**config.mk**
```make
export PLATFORM = asap7
export DESIGN_NAME = mmio_fabric
export DESIGN_NICKNAME = d
export VERILOG_FILES = /design/src/rtl/mmio_fabric_pkg.sv /design/src/rtl/mmio_decode.sv /design/src/rtl/mmio_fabric.sv
export SDC_FILE = /design/constraint.sdc
export NUM_CORES = 1
export LEC_CHECK = 0
export BUFFER_PORTS_ARGS = -buffer_cell BUFx4_ASAP7_75t_R
export CAP_MARGIN = 5
export CORE_UTILIZATION = 36
export CORNER = WC
export CTS_BUF_LIST = BUFx8_ASAP7_75t_R
export DETAILED_ROUTE_END_ITERATION = 12
export SYNTH_ARGS = -nofsm -noshare
export SYNTH_HDL_FRONTEND = slang
export SYNTH_SLANG_ARGS = --single-unit
export TNS_END_PERCENT = 50
```
**constraint.sdc**
```tcl
# times in ps, capacitances in fF
create_clock -name CLK -period 795 [get_ports CLK]
set_input_delay 79.5 -clock CLK [delete_from_list [all_inputs] [get_ports CLK]]
set_output_delay 79.5 -clock CLK [all_outputs]
set_load 2 [all_outputs]
```
**src/rtl/mmio_fabric_pkg.sv**
```systemverilog
// rtl/mmio_fabric_pkg.sv - shared state encoding, window-width helper and channel map for mmio_fabric
package mmio_fabric_pkg;

  typedef enum logic [1:0] {
    IDLE = 2'd0,
    WAIT = 2'd1,
    DONE = 2'd2
  } state_e;

  // Index width of the I/O window; never narrower than one bit.
  function automatic int cw_of(input int nch);
    return (nch < 2) ? 1 : $clog2(nch);
  endfunction

  localparam int CH_EXTRAM    = 0;
  localparam int CH_STATUS    = 1;
  localparam int CH_ADDRSTACK = 2;
  localparam int CH_USERSTACK = 3;
  localparam int CH_UART      = 4;
  localparam int CH_GPIO      = 5;
  localparam int CH_GPIODIR   = 6;

endpackage

```
**src/rtl/mmio_decode.sv**
```systemverilog
// rtl/mmio_decode.sv - combinational address decode into window hit, channel index and one-hot select
module mmio_decode
  import mmio_fabric_pkg::*;
#(
  parameter int            NCH    = 8,
  parameter int            AW     = 16,
  parameter int            CW     = 3,
  parameter logic [AW-1:0] BASE   = 16'hFF00,
  parameter int            DEF_CH = 0
) (
  input  logic [AW-1:0]  addr,
  output logic           hit,
  output logic [CW-1:0]  ch,
  output logic [NCH-1:0] sel
);

  localparam logic [CW:0]   NCH_W = (CW+1)'(NCH);
  localparam logic [CW-1:0] DEF_W = CW'(DEF_CH);

  logic in_win;
  logic idx_ok;

  // Window slots beyond the last real channel fall through to the default channel.
  always_comb begin
    in_win = (addr[AW-1:CW] == BASE[AW-1:CW]);
    idx_ok = ({1'b0, addr[CW-1:0]} < NCH_W);
    hit    = in_win && idx_ok;
    ch     = hit ? addr[CW-1:0] : DEF_W;
    sel    = '0;
    for (int i = 0; i < NCH; i++) begin
      sel[i] = (ch == CW'(i));
    end
  end

endmodule

```
**src/rtl/mmio_fabric.sv**
```systemverilog
// rtl/mmio_fabric.sv - registered request/ack MMIO router; optional bus timeout via MMIO_TIMEOUT_EN
module mmio_fabric
  import mmio_fabric_pkg::*;
#(
  parameter int            NCH     = 8,
  parameter int            DW      = 16,
  parameter int            AW      = 16,
  parameter logic [AW-1:0] BASE    = 16'hFF00,
  parameter int            DEF_CH  = 0,
  parameter int            TIMEOUT = 15
) (
  input  logic                   CLK,
  input  logic                   RST_N,
  input  logic                   cpu_req,
  input  logic                   cpu_we,
  input  logic [AW-1:0]          cpu_addr,
  input  logic [DW-1:0]          cpu_wdata,
  output logic [DW-1:0]          cpu_rdata,
  output logic                   cpu_ready,
  output logic                   cpu_err,
  output logic [NCH-1:0]         per_sel,
  output logic                   per_we,
  output logic [cw_of(NCH)-1:0]  per_addr,
  output logic [DW-1:0]          per_wdata,
  input  logic [NCH*DW-1:0]      per_rdata,
  input  logic [NCH-1:0]         per_ack
);

  localparam int            CW    = cw_of(NCH);
  localparam logic [CW-1:0] DEF_W = CW'(DEF_CH);

  state_e          state_q, state_d;
  logic [NCH-1:0]  sel_q, sel_d;
  logic            we_q, we_d;
  logic [CW-1:0]   addr_q, addr_d;
  logic [DW-1:0]   wdata_q, wdata_d;
  logic [CW-1:0]   ch_q, ch_d;
  logic [DW-1:0]   rdata_q, rdata_d;
  logic            ready_q, ready_d;

  logic            dec_hit;
  logic [CW-1:0]   dec_ch;
  logic [NCH-1:0]  dec_sel;
  logic            ack_hit;
  logic [DW-1:0]   rd_sel;

  mmio_decode #(
    .NCH    (NCH),
    .AW     (AW),
    .CW     (CW),
    .BASE   (BASE),
    .DEF_CH (DEF_CH)
  ) u_decode (
    .addr (cpu_addr),
    .hit  (dec_hit),
    .ch   (dec_ch),
    .sel  (dec_sel)
  );

  assign ack_hit = per_ack[ch_q];
  assign rd_sel  = per_rdata[int'(ch_q)*DW +: DW];

`ifdef MMIO_TIMEOUT_EN
  localparam int TW = $clog2(TIMEOUT+1);
  logic [TW-1:0] cnt_q, cnt_d;
  logic [TW-1:0] cnt_inc;
  logic          err_q, err_d;
  assign cnt_inc = cnt_q + 1'b1;
`endif

  always_comb begin
    state_d = state_q;
    sel_d   = sel_q;
    we_d    = we_q;
    addr_d  = addr_q;
    wdata_d = wdata_q;
    ch_d    = ch_q;
    rdata_d = rdata_q;
    ready_d = 1'b0;
`ifdef MMIO_TIMEOUT_EN
    cnt_d   = cnt_q;
    err_d   = err_q;
`endif
    case (state_q)
      IDLE: begin
        if (cpu_req) begin
          sel_d   = dec_sel;
          we_d    = cpu_we;
          addr_d  = cpu_addr[CW-1:0];
          wdata_d = cpu_wdata;
          ch_d    = dec_hit ? dec_ch : DEF_W;
          state_d = WAIT;
`ifdef MMIO_TIMEOUT_EN
          cnt_d   = '0;
`endif
        end
      end
      WAIT: begin
        if (ack_hit) begin
          rdata_d = we_q ? '0 : rd_sel;
          sel_d   = '0;
          we_d    = 1'b0;
          addr_d  = '0;
          wdata_d = '0;
          ready_d = 1'b1;
          state_d = DONE;
`ifdef MMIO_TIMEOUT_EN
          err_d   = 1'b0;
        end else if (cnt_inc == TW'(TIMEOUT)) begin
          // Ack has priority above; reaching here means the peripheral never answered.
          rdata_d = '0;
          sel_d   = '0;
          we_d    = 1'b0;
          addr_d  = '0;
          wdata_d = '0;
          ready_d = 1'b1;
          err_d   = 1'b1;
          state_d = DONE;
        end else begin
          cnt_d   = cnt_inc;
`endif
        end
      end
      DONE: begin
        state_d = IDLE;
`ifdef MMIO_TIMEOUT_EN
        err_d   = 1'b0;
`endif
      end
      default: state_d = IDLE;
    endcase
  end

  always_ff @(posedge CLK or negedge RST_N) begin
    if (!RST_N) begin
      state_q <= IDLE;
      sel_q   <= '0;
      we_q    <= 1'b0;
      addr_q  <= '0;
      wdata_q <= '0;
      ch_q    <= '0;
      rdata_q <= '0;
      ready_q <= 1'b0;
`ifdef MMIO_TIMEOUT_EN
      cnt_q   <= '0;
      err_q   <= 1'b0;
`endif
    end else begin
      state_q <= state_d;
      sel_q   <= sel_d;
      we_q    <= we_d;
      addr_q  <= addr_d;
      wdata_q <= wdata_d;
      ch_q    <= ch_d;
      rdata_q <= rdata_d;
      ready_q <= ready_d;
`ifdef MMIO_TIMEOUT_EN
      cnt_q   <= cnt_d;
      err_q   <= err_d;
`endif
    end
  end

  assign cpu_rdata = rdata_q;
  assign cpu_ready = ready_q;
  assign per_sel   = sel_q;
  assign per_we    = we_q;
  assign per_addr  = addr_q;
  assign per_wdata = wdata_q;
`ifdef MMIO_TIMEOUT_EN
  assign cpu_err   = err_q;
`else
  assign cpu_err   = 1'b0;
`endif

endmodule
```
**asap7_excerpts/config.mk**
```make
# From asap7/config.mk (excerpt)
# The design's config.mk overrides what is set with ?=.
export DONT_USE_CELLS          = *x1p*_ASAP7* *xp*_ASAP7*
export DONT_USE_CELLS          += SDF* ICG*
export PLACE_DENSITY ?= 0.60
export MIN_ROUTING_LAYER       ?= M2
export MIN_CLK_ROUTING_LAYER   ?= M4
export MAX_ROUTING_LAYER       ?= M7
```
**asap7_excerpts/tech.lef**
```lef
# From asap7/lef/asap7_tech_1x_201209.lef (excerpt)
LAYER M1
  TYPE ROUTING ;
  DIRECTION VERTICAL ;
  PITCH 0.036 ;
  WIDTH 0.018 ;
END M1
LAYER M2
  TYPE ROUTING ;
  DIRECTION HORIZONTAL ;
  WIDTH 0.018 ;
  PITCH 0.045 0.036 ;
END M2
LAYER M3
  TYPE ROUTING ;
  DIRECTION VERTICAL ;
  PITCH 0.036 ;
  WIDTH 0.018 ;
END M3
LAYER M4
  TYPE ROUTING ;
  DIRECTION HORIZONTAL ;
  PITCH 0.048 ;
  WIDTH 0.024 ;
END M4
LAYER M5
  TYPE ROUTING ;
  DIRECTION VERTICAL ;
  PITCH 0.048 ;
  WIDTH 0.024 ;
END M5
LAYER M6
  TYPE ROUTING ;
  DIRECTION HORIZONTAL ;
  PITCH 0.064 ;
  WIDTH 0.032 ;
END M6
LAYER M7
  TYPE ROUTING ;
  DIRECTION VERTICAL ;
  PITCH 0.064 ;
  WIDTH 0.032 ;
  TYPE ROUTING ;
  DIRECTION VERTICAL ;
END M7
# From asap7/lef/asap7sc7p5t_28_R_1x_220121a.lef (excerpt)
SITE asap7sc7p5t
  CLASS CORE ;
  SIZE 0.054 BY 0.270 ;
END asap7sc7p5t
```
**asap7_excerpts/setRC.tcl**
```tcl
# From asap7/setRC.tcl (excerpt)
# kohm/um and fF/um, for estimates until the routed wires are extracted.
set_layer_rc -layer M2 -resistance 4.62311E-02 -capacitance 1.84542E-01
set_layer_rc -layer M3 -resistance 3.63251E-02 -capacitance 1.53955E-01
set_layer_rc -layer M4 -resistance 2.03083E-02 -capacitance 1.89434E-01
set_layer_rc -layer M5 -resistance 1.93005E-02 -capacitance 1.71593E-01
set_layer_rc -layer M6 -resistance 1.18619E-02 -capacitance 1.76146E-01
set_layer_rc -layer M7 -resistance 1.25311E-02 -capacitance 1.47030E-01
set_wire_rc -signal -resistance 3.23151E-02 -capacitance 1.73323E-01
set_wire_rc -clock -resistance 5.13971E-02 -capacitance 1.44549E-01
```
**asap7_excerpts/cells.lib**
```liberty
/* An excerpt, not the whole library; the values are those that the flow read. Cells: for some kinds
   of gate, the type with the most total area after synthesis of the first run. Some cells of the
   worst setup path after synthesis of the first run are included. Some of that path's arcs have
   their delay table, with only the index points near the path's slews and loads. Of an arc's
   conditions, only those that set its delay on the path are kept. Units and nominal conditions, the
   same in each file, are given once. Everything else is left out. */
/* asap7/lib/NLDM/asap7sc7p5t_AO_RVT_SS_nldm_211120.lib.gz */
library (asap7sc7p5t_AO_RVT_SS_nldm_211120) {
  delay_model : table_lookup;
  capacitive_load_unit (1,ff);
  leakage_power_unit : "1pW";
  time_unit : "1ps";
  voltage_unit : "1V";
  nom_temperature : 100;
  nom_voltage : 0.63;
  operating_conditions (PVT_0P63V_100C) {
    process : 1;
    temperature : 100;
    voltage : 0.63;
  }
  lu_table_template (delay_template_7x7_x1) {
    variable_1 : input_net_transition;
    variable_2 : total_output_net_capacitance;
  }
  cell (AO21x1_ASAP7_75t_R) {
    area : 0.08748;
    pin (Y) {
      direction : output;
      function : "(A1 * A2) + (B)";
      max_capacitance : 46.08;
      timing () {
        related_pin : "B";
        timing_sense : positive_unate;
        timing_type : combinational;
        when : "(!A1 * A2)";
        cell_fall (delay_template_7x7_x1) {
          index_1 ("5, 10, 20");
          index_2 ("0.72, 1.44");
          values ( \
            "31.2939, 35.9284", \
            "32.5565, 37.1781", \
            "34.9007, 39.5338" \
          );
        }
      }
    }
    pin (A1) {
      direction : input;
      capacitance : 0.514506;
    }
    pin (A2) {
      direction : input;
      capacitance : 0.528252;
    }
    pin (B) {
      direction : input;
      capacitance : 0.529141;
    }
  }
  cell (AO31x2_ASAP7_75t_R) {
    area : 0.23328;
    leakage_power () {
      value : 2994.63;
    }
    pin (Y) {
      direction : output;
      function : "(A1 * A2 * A3) + (B)";
      max_capacitance : 92.16;
    }
    pin (A1) {
      direction : input;
      capacitance : 1.02485;
    }
    pin (A2) {
      direction : input;
      capacitance : 0.952211;
    }
    pin (A3) {
      direction : input;
      capacitance : 0.942882;
    }
    pin (B) {
      direction : input;
      capacitance : 0.85922;
    }
  }
}
/* asap7/lib/NLDM/asap7sc7p5t_INVBUF_RVT_SS_nldm_220122.lib.gz */
library (asap7sc7p5t_INVBUF_RVT_SS_nldm_211120) {
  lu_table_template (delay_template_7x7_x1) {
    variable_1 : input_net_transition;
    variable_2 : total_output_net_capacitance;
  }
  cell (BUFx4f_ASAP7_75t_R) {
    area : 0.11664;
    pin (Y) {
      direction : output;
      function : "A";
      max_capacitance : 184.32;
      timing () {
        related_pin : "A";
        timing_sense : positive_unate;
        timing_type : combinational;
        cell_fall (delay_template_7x7_x1) {
          index_1 ("5, 10, 20");
          index_2 ("5.76, 11.52, 23.04");
          values ( \
            "30.6915, 38.5073, 52.9436", \
            "32.3854, 40.1994, 54.6388", \
            "36.0107, 43.8242, 58.2815" \
          );
        }
      }
    }
    pin (A) {
      direction : input;
      capacitance : 0.948612;
    }
  }
  cell (INVx1_ASAP7_75t_R) {
    area : 0.04374;
    leakage_power () {
      value : 707.158;
    }
    pin (Y) {
      direction : output;
      function : "!A";
      max_capacitance : 46.08;
    }
    pin (A) {
      direction : input;
      capacitance : 0.578766;
    }
  }
}
/* asap7/lib/NLDM/asap7sc7p5t_OA_RVT_SS_nldm_211120.lib.gz */
library (asap7sc7p5t_OA_RVT_SS_nldm_211120) {
  lu_table_template (delay_template_7x7_x1) {
    variable_1 : input_net_transition;
    variable_2 : total_output_net_capacitance;
  }
  cell (OA211x2_ASAP7_75t_R) {
    area : 0.11664;
    leakage_power () {
      value : 2244.72;
    }
    pin (Y) {
      direction : output;
      function : "(A1 * B * C) + (A2 * B * C)";
      max_capacitance : 92.16;
    }
    pin (A1) {
      direction : input;
      capacitance : 0.452518;
    }
    pin (A2) {
      direction : input;
      capacitance : 0.481403;
    }
    pin (B) {
      direction : input;
      capacitance : 0.364942;
    }
    pin (C) {
      direction : input;
      capacitance : 0.375156;
    }
  }
  cell (OA22x2_ASAP7_75t_R) {
    area : 0.1458;
    pin (Y) {
      direction : output;
      function : "(A1 * B1) + (A1 * B2) + (A2 * B1) + (A2 * B2)";
      max_capacitance : 92.16;
      timing () {
        related_pin : "B1";
        timing_sense : positive_unate;
        timing_type : combinational;
        when : "(A1 * !A2 * !B2)";
        cell_fall (delay_template_7x7_x1) {
          index_1 ("10, 20, 40");
          index_2 ("1.44, 2.88");
          values ( \
            "40.8486, 46.4798", \
            "43.3539, 48.9814", \
            "48.3208, 53.9415" \
          );
        }
      }
    }
    pin (A1) {
      direction : input;
      capacitance : 0.505509;
    }
    pin (A2) {
      direction : input;
      capacitance : 0.543659;
    }
    pin (B1) {
      direction : input;
      capacitance : 0.46075;
    }
    pin (B2) {
      direction : input;
      capacitance : 0.51334;
    }
  }
}
/* asap7/lib/NLDM/asap7sc7p5t_SEQ_RVT_SS_nldm_220123.lib */
library (asap7sc7p5t_SEQ_RVT_SS_nldm_220123) {
  lu_table_template (delay_template_7x7) {
    variable_1 : input_net_transition;
    variable_2 : total_output_net_capacitance;
  }
  cell (DFFASRHQNx1_ASAP7_75t_R) {
    area : 0.37908;
    leakage_power () {
      value : 4004.39;
    }
    pin (QN) {
      direction : output;
      function : "IQN";
      max_capacitance : 46.08;
      timing () {
        related_pin : "CLK";
        timing_sense : non_unate;
        timing_type : rising_edge;
        cell_fall (delay_template_7x7) {
          index_1 ("5, 10, 20");
          index_2 ("2.88, 5.76");
          values ( \
            "103.894, 124.444", \
            "105.75, 126.286", \
            "109.433, 129.978" \
          );
        }
      }
    }
    pin (CLK) {
      direction : input;
      capacitance : 0.433982;
    }
    pin (D) {
      direction : input;
      capacitance : 0.527811;
    }
    pin (RESETN) {
      direction : input;
      capacitance : 0.704025;
    }
    pin (SETN) {
      direction : input;
      capacitance : 1.02641;
    }
    ff (IQN,IQNN) {
      clear : "!SETN";
      clocked_on : "CLK";
      next_state : "!D";
      preset : "!RESETN";
    }
  }
}
/* asap7/lib/NLDM/asap7sc7p5t_SIMPLE_RVT_SS_nldm_211120.lib.gz */
library (asap7sc7p5t_SIMPLE_RVT_SS_nldm_211120) {
  lu_table_template (delay_template_7x7_x1) {
    variable_1 : input_net_transition;
    variable_2 : total_output_net_capacitance;
  }
  cell (AND2x2_ASAP7_75t_R) {
    area : 0.08748;
    pin (Y) {
      direction : output;
      function : "(A * B)";
      max_capacitance : 92.16;
      timing () {
        related_pin : "A";
        timing_sense : positive_unate;
        timing_type : combinational;
        cell_fall (delay_template_7x7_x1) {
          index_1 ("40, 80");
          index_2 ("1.44, 2.88");
          values ( \
            "42.3114, 47.0452", \
            "54.4402, 59.4088" \
          );
        }
      }
    }
    pin (A) {
      direction : input;
      capacitance : 0.447496;
    }
    pin (B) {
      direction : input;
      capacitance : 0.490388;
    }
  }
  cell (NAND3x2_ASAP7_75t_R) {
    area : 0.2916;
    pin (Y) {
      direction : output;
      function : "(!A) + (!B) + (!C)";
      max_capacitance : 92.16;
      timing () {
        related_pin : "C";
        timing_sense : negative_unate;
        timing_type : combinational;
        cell_rise (delay_template_7x7_x1) {
          index_1 ("10, 20, 40, 80");
          index_2 ("2.88, 5.76, 11.52");
          values ( \
            "27.4558, 37.0825, 55.865", \
            "31.021, 40.5525, 59.4762", \
            "38.3905, 48.002, 66.903", \
            "52.0492, 63.0631, 82.1562" \
          );
        }
      }
    }
    pin (A) {
      direction : input;
      capacitance : 2.46724;
    }
    pin (B) {
      direction : input;
      capacitance : 2.40927;
    }
    pin (C) {
      direction : input;
      capacitance : 2.20627;
    }
  }
}
```
Word-level counts from Yosys, hierarchy flattened
Cells that the tools add are included.
Widths: inputs -> output; s select.
{ "totals": {"reg_bits": 50, "inputBits": 172, "out_inout_bits": 46, "word_cells": 50} }
{ "op_classes": {"n_lt_le_gt_ge": 1, "eq_ne": 11, "n_shift": 1, "muxes": 22, "reduce_logical": 7} }
{ "op_table": {"columns": ["cell", "n"], "rows": [
  ["$shiftx 128x8->16", 1],
  ["$mux 16", 3],
  ["$pmux 16 s2", 1],
  ["$mux 8", 2],
  ["$pmux 8 s2", 1],
  ["$eq 13x13->1 const B", 1],
  ["$eq 3x3->1 const B", 4],
  ["$mux 3", 4],
  ["$eq 3x2->1 const B", 2],
  ["$pmux 3 s2", 1],
  ["$reduce_and 2->1", 3],
  ["$mux 1", 5],
  ["$lt 3x4->1 const B", 1],
  ["$mux 2", 2],
  ["$ne 2x2->1 const B", 2],
  ["$pmux 2 s2", 1],
  ["$bmux 1 s3", 1],
  ["$eq 3x1->1 const B", 1],
  ["$logic_not 3->1", 1],
  ["$reduce_and 3->1", 1],
  ["$eq 2x1->1 const B", 1],
  ["$logic_not 2->1", 1],
  ["$pmux 1 s2", 1],
  ["$reduce_bool 2->1", 1]
]} }

Logic depth before layout (Yosys ltp)
Gate-level depths: netlist of the first run.
{ "logic_depth": {"word_depth": 5, "depth_mapped": 9, "depth_no_buf": 5} }

Cells and area by module
Synthesis of the first run repeated with hierarchy kept, for this count alone.
{ "unflattened": {"cells_unflattened": 483, "area_unflattened_um2": 61.469} }
{ "by_module_without_submodules": {"columns": ["mod", "instances", "cells_per_inst", "area_per_inst_um2", "seq_area_each_um2"], "rows": [
  ["mmio_fabric", 1, 456, 58.451, 18.954],
  ["mmio_decode", 1, 27, 3.018, 0.000]
]} }

Worst setup path before layout of the first run
Ideal clock, no wire load.
{ "synth_path": {"path_kind": "register to register", "start": "register ch_q[1]", "end": "register sel_q[6] (netlist: per_sel[6])", "setup_time_ps": 33.0, "arrival_time_ps": 406.8, "t_required_ps": 762.0, "setup_slack_ps": 355.2, "path_stages_with_launch": 9, "period_less_slack_ps": 439.8, "path_cell_list": "DFFASRHQNx1 AND2x2 AO21x1 OA22x2 BUFx4f NAND3x2 BUFx6f AO32x1 BUFx3"} }
{ "synth_via": {"elab_chain_len": 4} }
{ "synth_rtl": {"columns": ["item", "line_no", "source"], "rows": [
  ["start: declaration", "mmio_fabric.sv:37", "logic [CW-1:0] ch_q, ch_d;"],
  ["start signal: assignment", "mmio_fabric.sv:154", "ch_q <= ch_d;"],
  ["$bmux 1 s3", "mmio_fabric.sv:60", "assign ack_hit = per_ack[ch_q];"],
  ["$mux 1 (not written as such)", "mmio_fabric.sv:60", null],
  ["$ne 2x2->1 (no source line)", null, null],
  ["$reduce_and 3->1 (no source line)", null, null],
  ["end signal: assignment", "mmio_fabric.sv:150", "sel_q <= sel_d;"],
  ["end: declaration", "mmio_fabric.sv:33", "logic [NCH-1:0] sel_q, sel_d;"]
]} }
Every way passes these cells. The select of a mux whose other input is x is not followed.
A chain may end at the register's enable or synchronous reset.

Final worst setup path of the first run
{ "layout_path": {"start": "register ch_q[1]", "end": "register rdata_q[8] (netlist: cpu_rdata[8])"} }
{ "layout_via": {"elab_chain_len": 3, "elab_cells_between_ends": 5} }
{ "layout_rtl": {"columns": ["item", "line_no", "source"], "rows": [
  ["parallel branches: the longest is 3 deep, another holds $shiftx 128x8->16", null, null],
  ["end signal: assignment", "mmio_fabric.sv:155", "rdata_q <= rdata_d;"],
  ["end: declaration", "mmio_fabric.sv:38", "logic [DW-1:0] rdata_q, rdata_d;"]
]} }
Parallel ways; which one is timed is not known. The select of a mux whose other input is x is not followed.

The excerpt's cells in the synthesized netlist of the first run
{ "synth_cells_by_type": {"columns": ["cell", "n", "area_um2"], "rows": [
  ["DFFASRHQNx1", 50, 18.954],
  ["OA211x2", 48, 5.599],
  ["INVx1", 86, 3.762],
  ["AO31x2", 16, 3.732],
  ["AND2x2", 28, 2.449],
  ["AO21x1", 25, 2.187],
  ["BUFx4f", 4, 0.467],
  ["NAND3x2", 1, 0.292],
  ["OA22x2", 2, 0.292],
  ["types not in the excerpt (21)", 228, 23.051],
  ["all cells", 488, 60.784]
]} }

Worst setup path after synthesis of the first run, arc by arc
Ideal clock, no wire load.
{ "synth_launch": {"path_kind": "register to register", "launch_clock_arrival_ps": 0.0} }
{ "synth_path_arcs": {"columns": ["cell", "arc", "edge_in_out", "in_slew_ps", "load_cap_fF", "arc_delay_ps", "t_out_ps"], "rows": [
  ["DFFASRHQNx1", "CLK -> QN", "rise -> fall", 0.0, 3.89, 109.3, 109.3],
  ["AND2x2", "A -> Y", "fall -> fall", 69.6, 0.53, 48.2, 157.5],
  ["AO21x1", "B -> Y", "fall -> fall", 13.3, 0.46, 31.7, 189.1],
  ["OA22x2", "B1 -> Y", "fall -> fall", 13.1, 0.95, 39.7, 228.8],
  ["BUFx4f", "A -> Y", "fall -> fall", 16.3, 9.59, 39.9, 268.7],
  ["NAND3x2", "C -> Y", "fall -> rise", 30.9, 4.48, 40.3, 309.0],
  ["BUFx6f", "A -> Y", "rise -> rise", 53.4, 4.53, 38.0, 347.0],
  ["AO32x1", "A2 -> Y", "rise -> rise", 18.5, 0.59, 35.1, 382.1],
  ["BUFx3", "A -> Y", "rise -> rise", 19.8, 0.53, 24.7, 406.8]
]} }
{ "synth_path_end": {"arrival_time_ps": 406.8, "t_required_ps": 762.0, "setup_slack_ps": 355.2} }

==> results of run 1 <==
-- cells in the mapped netlist, drive strengths merged --
| master | n | area share |
|---|---|---|
| OAI21 | 17 | 0.033 |
| AO32 | 21 | 0.040 |
| AND4 | 3 | 0.0050 |
| AND3 | 4 | 0.0058 |
| AO21 | 25 | 0.036 |
| OA22 | 2 | 0.0048 |
| AND2 | 28 | 0.040 |
| OAI22 | 3 | 0.0072 |
| OR4 | 17 | 0.029 |
| BUF | 63 | 0.093 |
| TIELO | 1 | 0.00072 |
| OR2 | 17 | 0.024 |
| AOI211 | 16 | 0.046 |
| OA211 | 48 | 0.092 |
| AO31 | 16 | 0.061 |
| AO33 | 2 | 0.0048 |
| NAND3 | 1 | 0.0048 |
| OR3 | 3 | 0.0043 |
| TIEHI | 1 | 0.00072 |
| NOR2 | 22 | 0.032 |
| DFFASRHQN | 50 | 0.31 |
| AO22 | 2 | 0.0046 |
| INV | 87 | 0.063 |
| NAND2 | 39 | 0.056 |
-- cell families (layout without fill, tap and decap cells) --
logic type      count (synthesis)  after routing  share of synthesized area
buf+inv                       150            317                      0.156
other cells                     2             51                    0.00144
simple gates                  134            134                      0.201
compound gates                152            152                      0.330
flops                          50             50                      0.312
-- power groups by stage --
stage	Sequential, mW	Combinational (mW)	Clock (mW)
final	0.0891	0.136	0.0450
after global routing	0.0906	0.142	0.0472
after CTS	0.0894	0.137	0.0455
after detailed placement	0.0904	0.136	0
after global placement	0.0903	0.136	0
after floorplan	0.0879	0.0918	0
-- registers in the layout, indices dropped and copies added (netlist names) --
| name | flops |
|---|---|
| state_q | 2 |
| per_addr | 3 |
| per_sel | 8 |
| ch_q | 3 |
| cpu_rdata | 16 |
| per_we | 1 |
| per_wdata | 16 |
| cpu_ready | 1 |
-- critical path, cell delays in order, from the launching register on --
cell and delay [ps]:
DFFASRHQNx1 117, BUFx2 75, AND2x2 50, AO21x1 33, OA22x2 92, NAND3x2 109, BUFx2 117, OAI21x1 32
-- routing by layer --
metal  track usage  up-vias  part of all wire
M6               0        0                 0
M7               0        -                 0
M3           0.164      413              0.42
M4          0.0386       99              0.12
M5          0.0322        0             0.053
M2           0.233     2830              0.41
M1               -     2025                 -
-- worst min-delay path by stage --
stage	from	depth (start not counted)	to	slack (ps)
floorplan	RST_N	0	ch_q[0]	51
global placement	per_sel[0]	1	per_sel[0]	84
detailed placement	per_sel[0]	1	per_sel[0]	85
CTS	RST_N	1	per_wdata[5]	49
global route	RST_N	1	per_wdata[6]	45
finish	RST_N	1	per_wdata[6]	43
-- layout by cell type, fill, tap and decap left out, types with 3 or more instances in the layout --
master,synthesis,final
BUFx2,31,4
TIEHIx1,1,50
AND2x2,28,28
OA211x2,48,48
OR4x1,17,17
BUFx4,0,216
AND4x1,3,3
OR3x1,3,3
AND3x1,4,4
AO31x2,16,16
OAI22x1,3,3
AO21x1,25,25
DFFASRHQNx1,50,50
INVx1,86,85
BUFx8,0,8
OAI21x1,17,17
NOR2x1,22,22
NAND2x1,39,39
AO32x1,21,21
OR2x2,17,17
AOI211x1,16,16
-- cell type report --
cell class | count | area (µm²) | share of cell area
multi-input cells | 286 | 32.3 | 0.384
repair buffers | 222 | 22.5 | 0.268
flip-flops and latches | 50 | 19.0 | 0.226
inverters | 87 | 3.86 | 0.0460
well taps | 94 | 2.74 | 0.0326
tie cells | 51 | 2.23 | 0.0266
clock buffers | 8 | 1.40 | 0.0167
-- per-stage QoR --
stage / utilization / std cells / hold slack [ps] / power [mW] / worst slack (ps)
after global placement: 0.502 / 790 / 83.9 / 0.226 / 156
after detailed placement: 0.502 / 790 / 85.3 / 0.226 / 149
after global routing: 0.511 / 798 / 44.5 / 0.280 / 113
after floorplan: - / 537 / 51.3 / 0.180 / 355
final: 0.511 / 798 / 43.4 / 0.270 / 146
after CTS: 0.511 / 798 / 48.7 / 0.272 / 149
==> results summary, run 1 <==
The flow ran to the end, and the final reports show no timing, DRC or antenna violations. The wire length on M3 is ~750 µm. The clock network latency to the later pin of the worst-skew pair came out at approximately 69 ps. The min-delay analysis places its worst path in the category primary input to asynchronous set/reset pin. The critical path in this run is classified as register to register. The worst setup path is launched from a register. The worst-case headroom to the max-slew limit is 0.155. The launching element of the worst setup path is ch_q[1]. The proportion of power drawn by the clock network is 0.167. The number of top-level pins is approximately 220.

The final-stage net count is about 880. The data arrival time at the worst-slack endpoint is a little over 700 ps. The post-CTS clock slew at the launch and capture registers of the worst setup and hold paths is 25 ps. At the end of routability-driven placement, the weighted congestion stood at around 0.6. The final layout contains routed wiring with a total length of 1.80 mm. The worst clock skew is between 3 and 4 ps.

0 antenna diodes ended up in the layout. The total setup violations reported at the end of the flow is 0. The length of routed wiring on M2 came out at 728 µm. The required time of the critical path came out at roughly 860 ps. The number of maximum-capacitance constraint violations came out at 0. The switching part of the total power came out at 0.344. The library cell used as clock root buffer is BUFx8. The power share of the combinational group is 0.503.

TritonCTS created 5 clock buffers. The register-to-register path setup slack is between 100 and 150 ps. The detailed-route vias per instance is 6.73. The die is about 15 µm wide.

In the detailed route, the total length drawn on M4 is 223 µm. The number of gates resized after cts came out at 0. The number of global-route vias before repair was 5,095.

The post-synthesis average cell area is about 0.12 µm². The minimum period implied by the final worst setup slack came out at about 650 ps. The destination of the worst register-to-register timing path is cpu_rdata[8]. The growth of design area from synthesis to finish came out at 38.1%. The first global-routing pass estimated roughly 2.7 mm of wire. The die covers around 220 µm². For this run, the number of Yosys warnings is 1. STA classifies the critical path endpoint as a register.

The final instance area is 84.0 µm². The final-layout fill cell count came out at 921. After global routing the overflow that remains totals 0. After legalization and detailed placement, the total HPWL measured between 1 and 1.5 mm. The startpoint identified for the worst register-to-register timing path is ch_q[1]. The achievable clock frequency is about 1.5 GHz. The sink count of the clock tree came out at 50. The average wire per cell in the routed design is approximately 2.2 µm. The die extent in y came out at around 15 µm. The net switching power of the design is between 90 and 100 µW.

The H-tree was split into 2 levels. The proportion of layout cells with a drive suffix above 1 is 0.493. The internal cell power came out at ~180 µW. The pin slew with the least headroom to its limit is ~270 ps. The share of the clock period used by the worst path came out at 0.817. The total area inside the core boundary comes to roughly 160 µm². The clock tree from TritonCTS is built. The power density over the cells is between 3000 and 4000 nW/µm². The placement-stage cell area is slightly above 80 µm². The total vias in the final route is ~5,400. The floorplan row count came out at 47.

In this run the tool buffered the top-level ports with approximately 220 buffer cells. The number of buffers on the longest clock path came out at 2. The first detailed-routing pass ran for 3 iterations. Of the synthesized area, sequential elements account for 0.312. Synthesis inferred 50 register bits. The count of distinct cell types in the synthesized netlist came out at 30.

The total leakage power is about 950 nW. The number of antenna-violating nets in the routed design came out at 0. Entering global routing, the biggest net connects 66 pins.

The cell count after synthesis came out at 488. The remaining design rule violation count came out at 0. The post-synthesis cell area came out at between 60 and 70 µm². The sequential group share of total power is 0.330. The maximum fanout count along the critical path is 26.

The aggregate negative setup slack is 0 ps. The effective utilization at floorplan came out at 0.370. For this run, the total global-route usage over all layers was measured as 0.0948. Setup repair after global routing left no endpoint under its margin. The number of setup buffers added after CTS came out at 0. IR analysis of the VDD net gives a maximum drop of around 1.1 mV.

The number of failing hold endpoints at the final stage came out at 0. The max-slew violation count is 0. The number of hold-repair buffers added at the cts stage is 0. The most critical setup path has its endpoint at cpu_rdata[8]. The violation count after the first detailed-route iteration came out at 115.

The worst register-to-register path has a depth of 7.
(Power assumes the default switching activity.)
==> inputs of run 2 (changes only) <==
PLACE_DENSITY = 0.67   (was unset)
clock period = 543 ps   (was 795 ps; I/O delays follow)
==> results summary, run 2 (synthesis results as in run 1) <==
The sink count of the clock tree came out at 50. The number of buffers on the longest clock path came out at 2. The worst clock skew came out at between 4 and 5 ps.

The half-perimeter wire length after detailed placement came out at 1.40 mm. STA classifies the critical path startpoint as a register. The routability congestion estimate is between 0.5 and 0.6. The achievable clock frequency came out at a little over 2 GHz. The share of the clock period used by the worst path came out at 0.892. Setup repair after global routing left no endpoint under its margin. The number of hold-repair buffers added at the cts stage is 0.

The remaining design rule violation count came out at 0. The number of global-route vias before repair came to around 5,100. The kind of path behind the tightest hold check is primary input to asynchronous set/reset pin.

For this run, the detailed router's first-pass iteration total came to 6. The power density over the cells came out at 4630 nW/µm². The number of antenna-violating nets in the routed design is 0.

The total setup violations reported at the end of the flow is 0. The setup slack after placement is between 50 and 60 ps. The max-slew violation count came out at 0. The H-tree was split into 2 levels. The total leakage power came out at just under 1000 nW. The placeable core region came out at approximately 160 µm². The minimum period implied by the final worst setup slack is just under 500 ps. The average wire per cell in the routed design came out at roughly 2.2 µm.

TritonCTS built the clock tree. At the later pin of the worst-skew pair, clock insertion delay measures between 70 and 80 ps. The die span in x is roughly 15 µm.

The routed layout has about 5,400 vias. The total clock buffers created by CTS is 5. The critical path in this run is classified as register to register.

The die extent in y is 15.0 µm. The maximum number of pins on one net before global-route repair is between 60 and 70. For this configuration, the core starts out at a cell density of 0.370. The worst-case headroom to the max-slew limit came out at 0.372. The first global-routing pass estimated between 2 and 3 mm of wire. The data arrival time at the worst-slack endpoint is 525 ps. The tool flagged a number of max-cap violations equal to 0.

The maximum fanout count along the critical path is 18. STA classifies the critical path endpoint as a register. Leaving out fill and tap cells, the most frequent cell in the layout is BUFx4. Data on the critical path is required at its endpoint by between 500 and 600 ps. The detailed-route vias per instance is 6.69. The number of failing hold endpoints at the final stage came out at 0. The growth of design area from synthesis to finish came out at 38.8%.

The final-stage net count came out at approximately 880. The setup check on the worst reg-to-reg path leaves a slack of 58 ps. The peak supply drop came out at 1.96 mV.

The aggregate global routing overflow came out at 0. In the layout the commonest cells are 216 x BUFx4, 85 x INVx1, 50 x DFFASRHQNx1, 50 x TIEHIx1, 48 x OA211x2. For this block, the initial DRC count from the detailed router was ~150.

The floorplan row count came out at 47. In this run the post-CTS setup repair buffer count came out at 0. The cell depth of the worst flop-to-flop path came out at 6. The number of gates resized after cts is 0. For the pin with the worst max-slew slack, the measured transition is ~200 ps. The count of buffers from port buffering is ~220. The aggregate negative setup slack came out at 0 ps. The die area is about 220 µm². The diode insertion count for antenna repair came out at 0. The final layout contains routed wiring with a total length of 1.79 mm. The tree is rooted in a BUFx8. The number of top-level pins came out at ~220. The post-CTS clock slew at the launch and capture registers of the worst setup and hold paths came out at 29 ps. The worst-case setup margin in the final layout is slightly below 60 ps.

The proportion of layout cells with a drive suffix above 1 is 0.497. Across every metal layer, demand over resource in global routing totals 0.0946. The run finished with clean final reports.
==> run 2: cell types whose count changed in the layout (fill, tap and decap cells not counted), sizes merged <==
cell,before,now
BUF,230,234
INV,87,89
==> run 2: layer usage <==
layer / track usage / wire, µm
M2: 0.230 / 684
M3: 0.164 / 737
M4: 0.0444 / 279
M5: 0.0285 / 84
M6: 0 / 0
M7: 0 / 0
==> run 2: report_power, final <==
group | switching [mW] | total, mW | internal [mW]
logic | 0.0886 | 0.198 | 0.109
clock network | 0.0298 | 0.0611 | 0.0313
registers | 0.0209 | 0.131 | 0.110
==> run 2: worst max-delay path, cell delays in order (launching register included) <==
cell and delay [ps]:
DFFASRHQNx1 116, INVx3 47, AO21x1 44, OA22x2 49, BUFx2 80, AO32x1 89
OAI22x1 28
==> run 2: area by class of cell <==
| type | instances | area, µm² |
|---|---|---|
| Sequential cell | 50 | 19.0 |
| Fill cell | 878 | 80.1 |
| Tap cell | 94 | 2.74 |
| Timing Repair Buffer | 228 | 23.1 |
| Clock buffer | 6 | 1.05 |
| Tie cell | 51 | 2.23 |
| Clock inverter | 2 | 0.204 |
| Multi-Input combinational cell | 286 | 32.3 |
| Inverter | 87 | 3.86 |
==> run 2: worst paths after layout <==
kind	start	to
max in group asynchronous	RST_N	cpu_rdata[13]
min in group CLK	cpu_wdata[10]	per_wdata[10]
worst max-delay path	ch_q[1]	per_sel[1]
worst min register to register	per_sel[0]	per_sel[0]
worst max register to register	ch_q[1]	per_sel[1]
worst min-delay path	RST_N	per_wdata[3]
==> run 2: per-stage QoR <==
stage	utilization	cells	instance area [µm²]	power [mW]	hold WS [ps]
6_report	0.513	804	84.4	0.391	15.5
5_1_grt	0.513	804	84.4	0.406	20.3
4_1_cts	0.513	804	84.4	0.394	20.6
3_5_place_dp	0.505	796	83.1	0.332	83.9
3_3_place_gp	0.505	796	83.1	0.330	83.8
2_1_floorplan	-	537	62.9	0.263	26.1
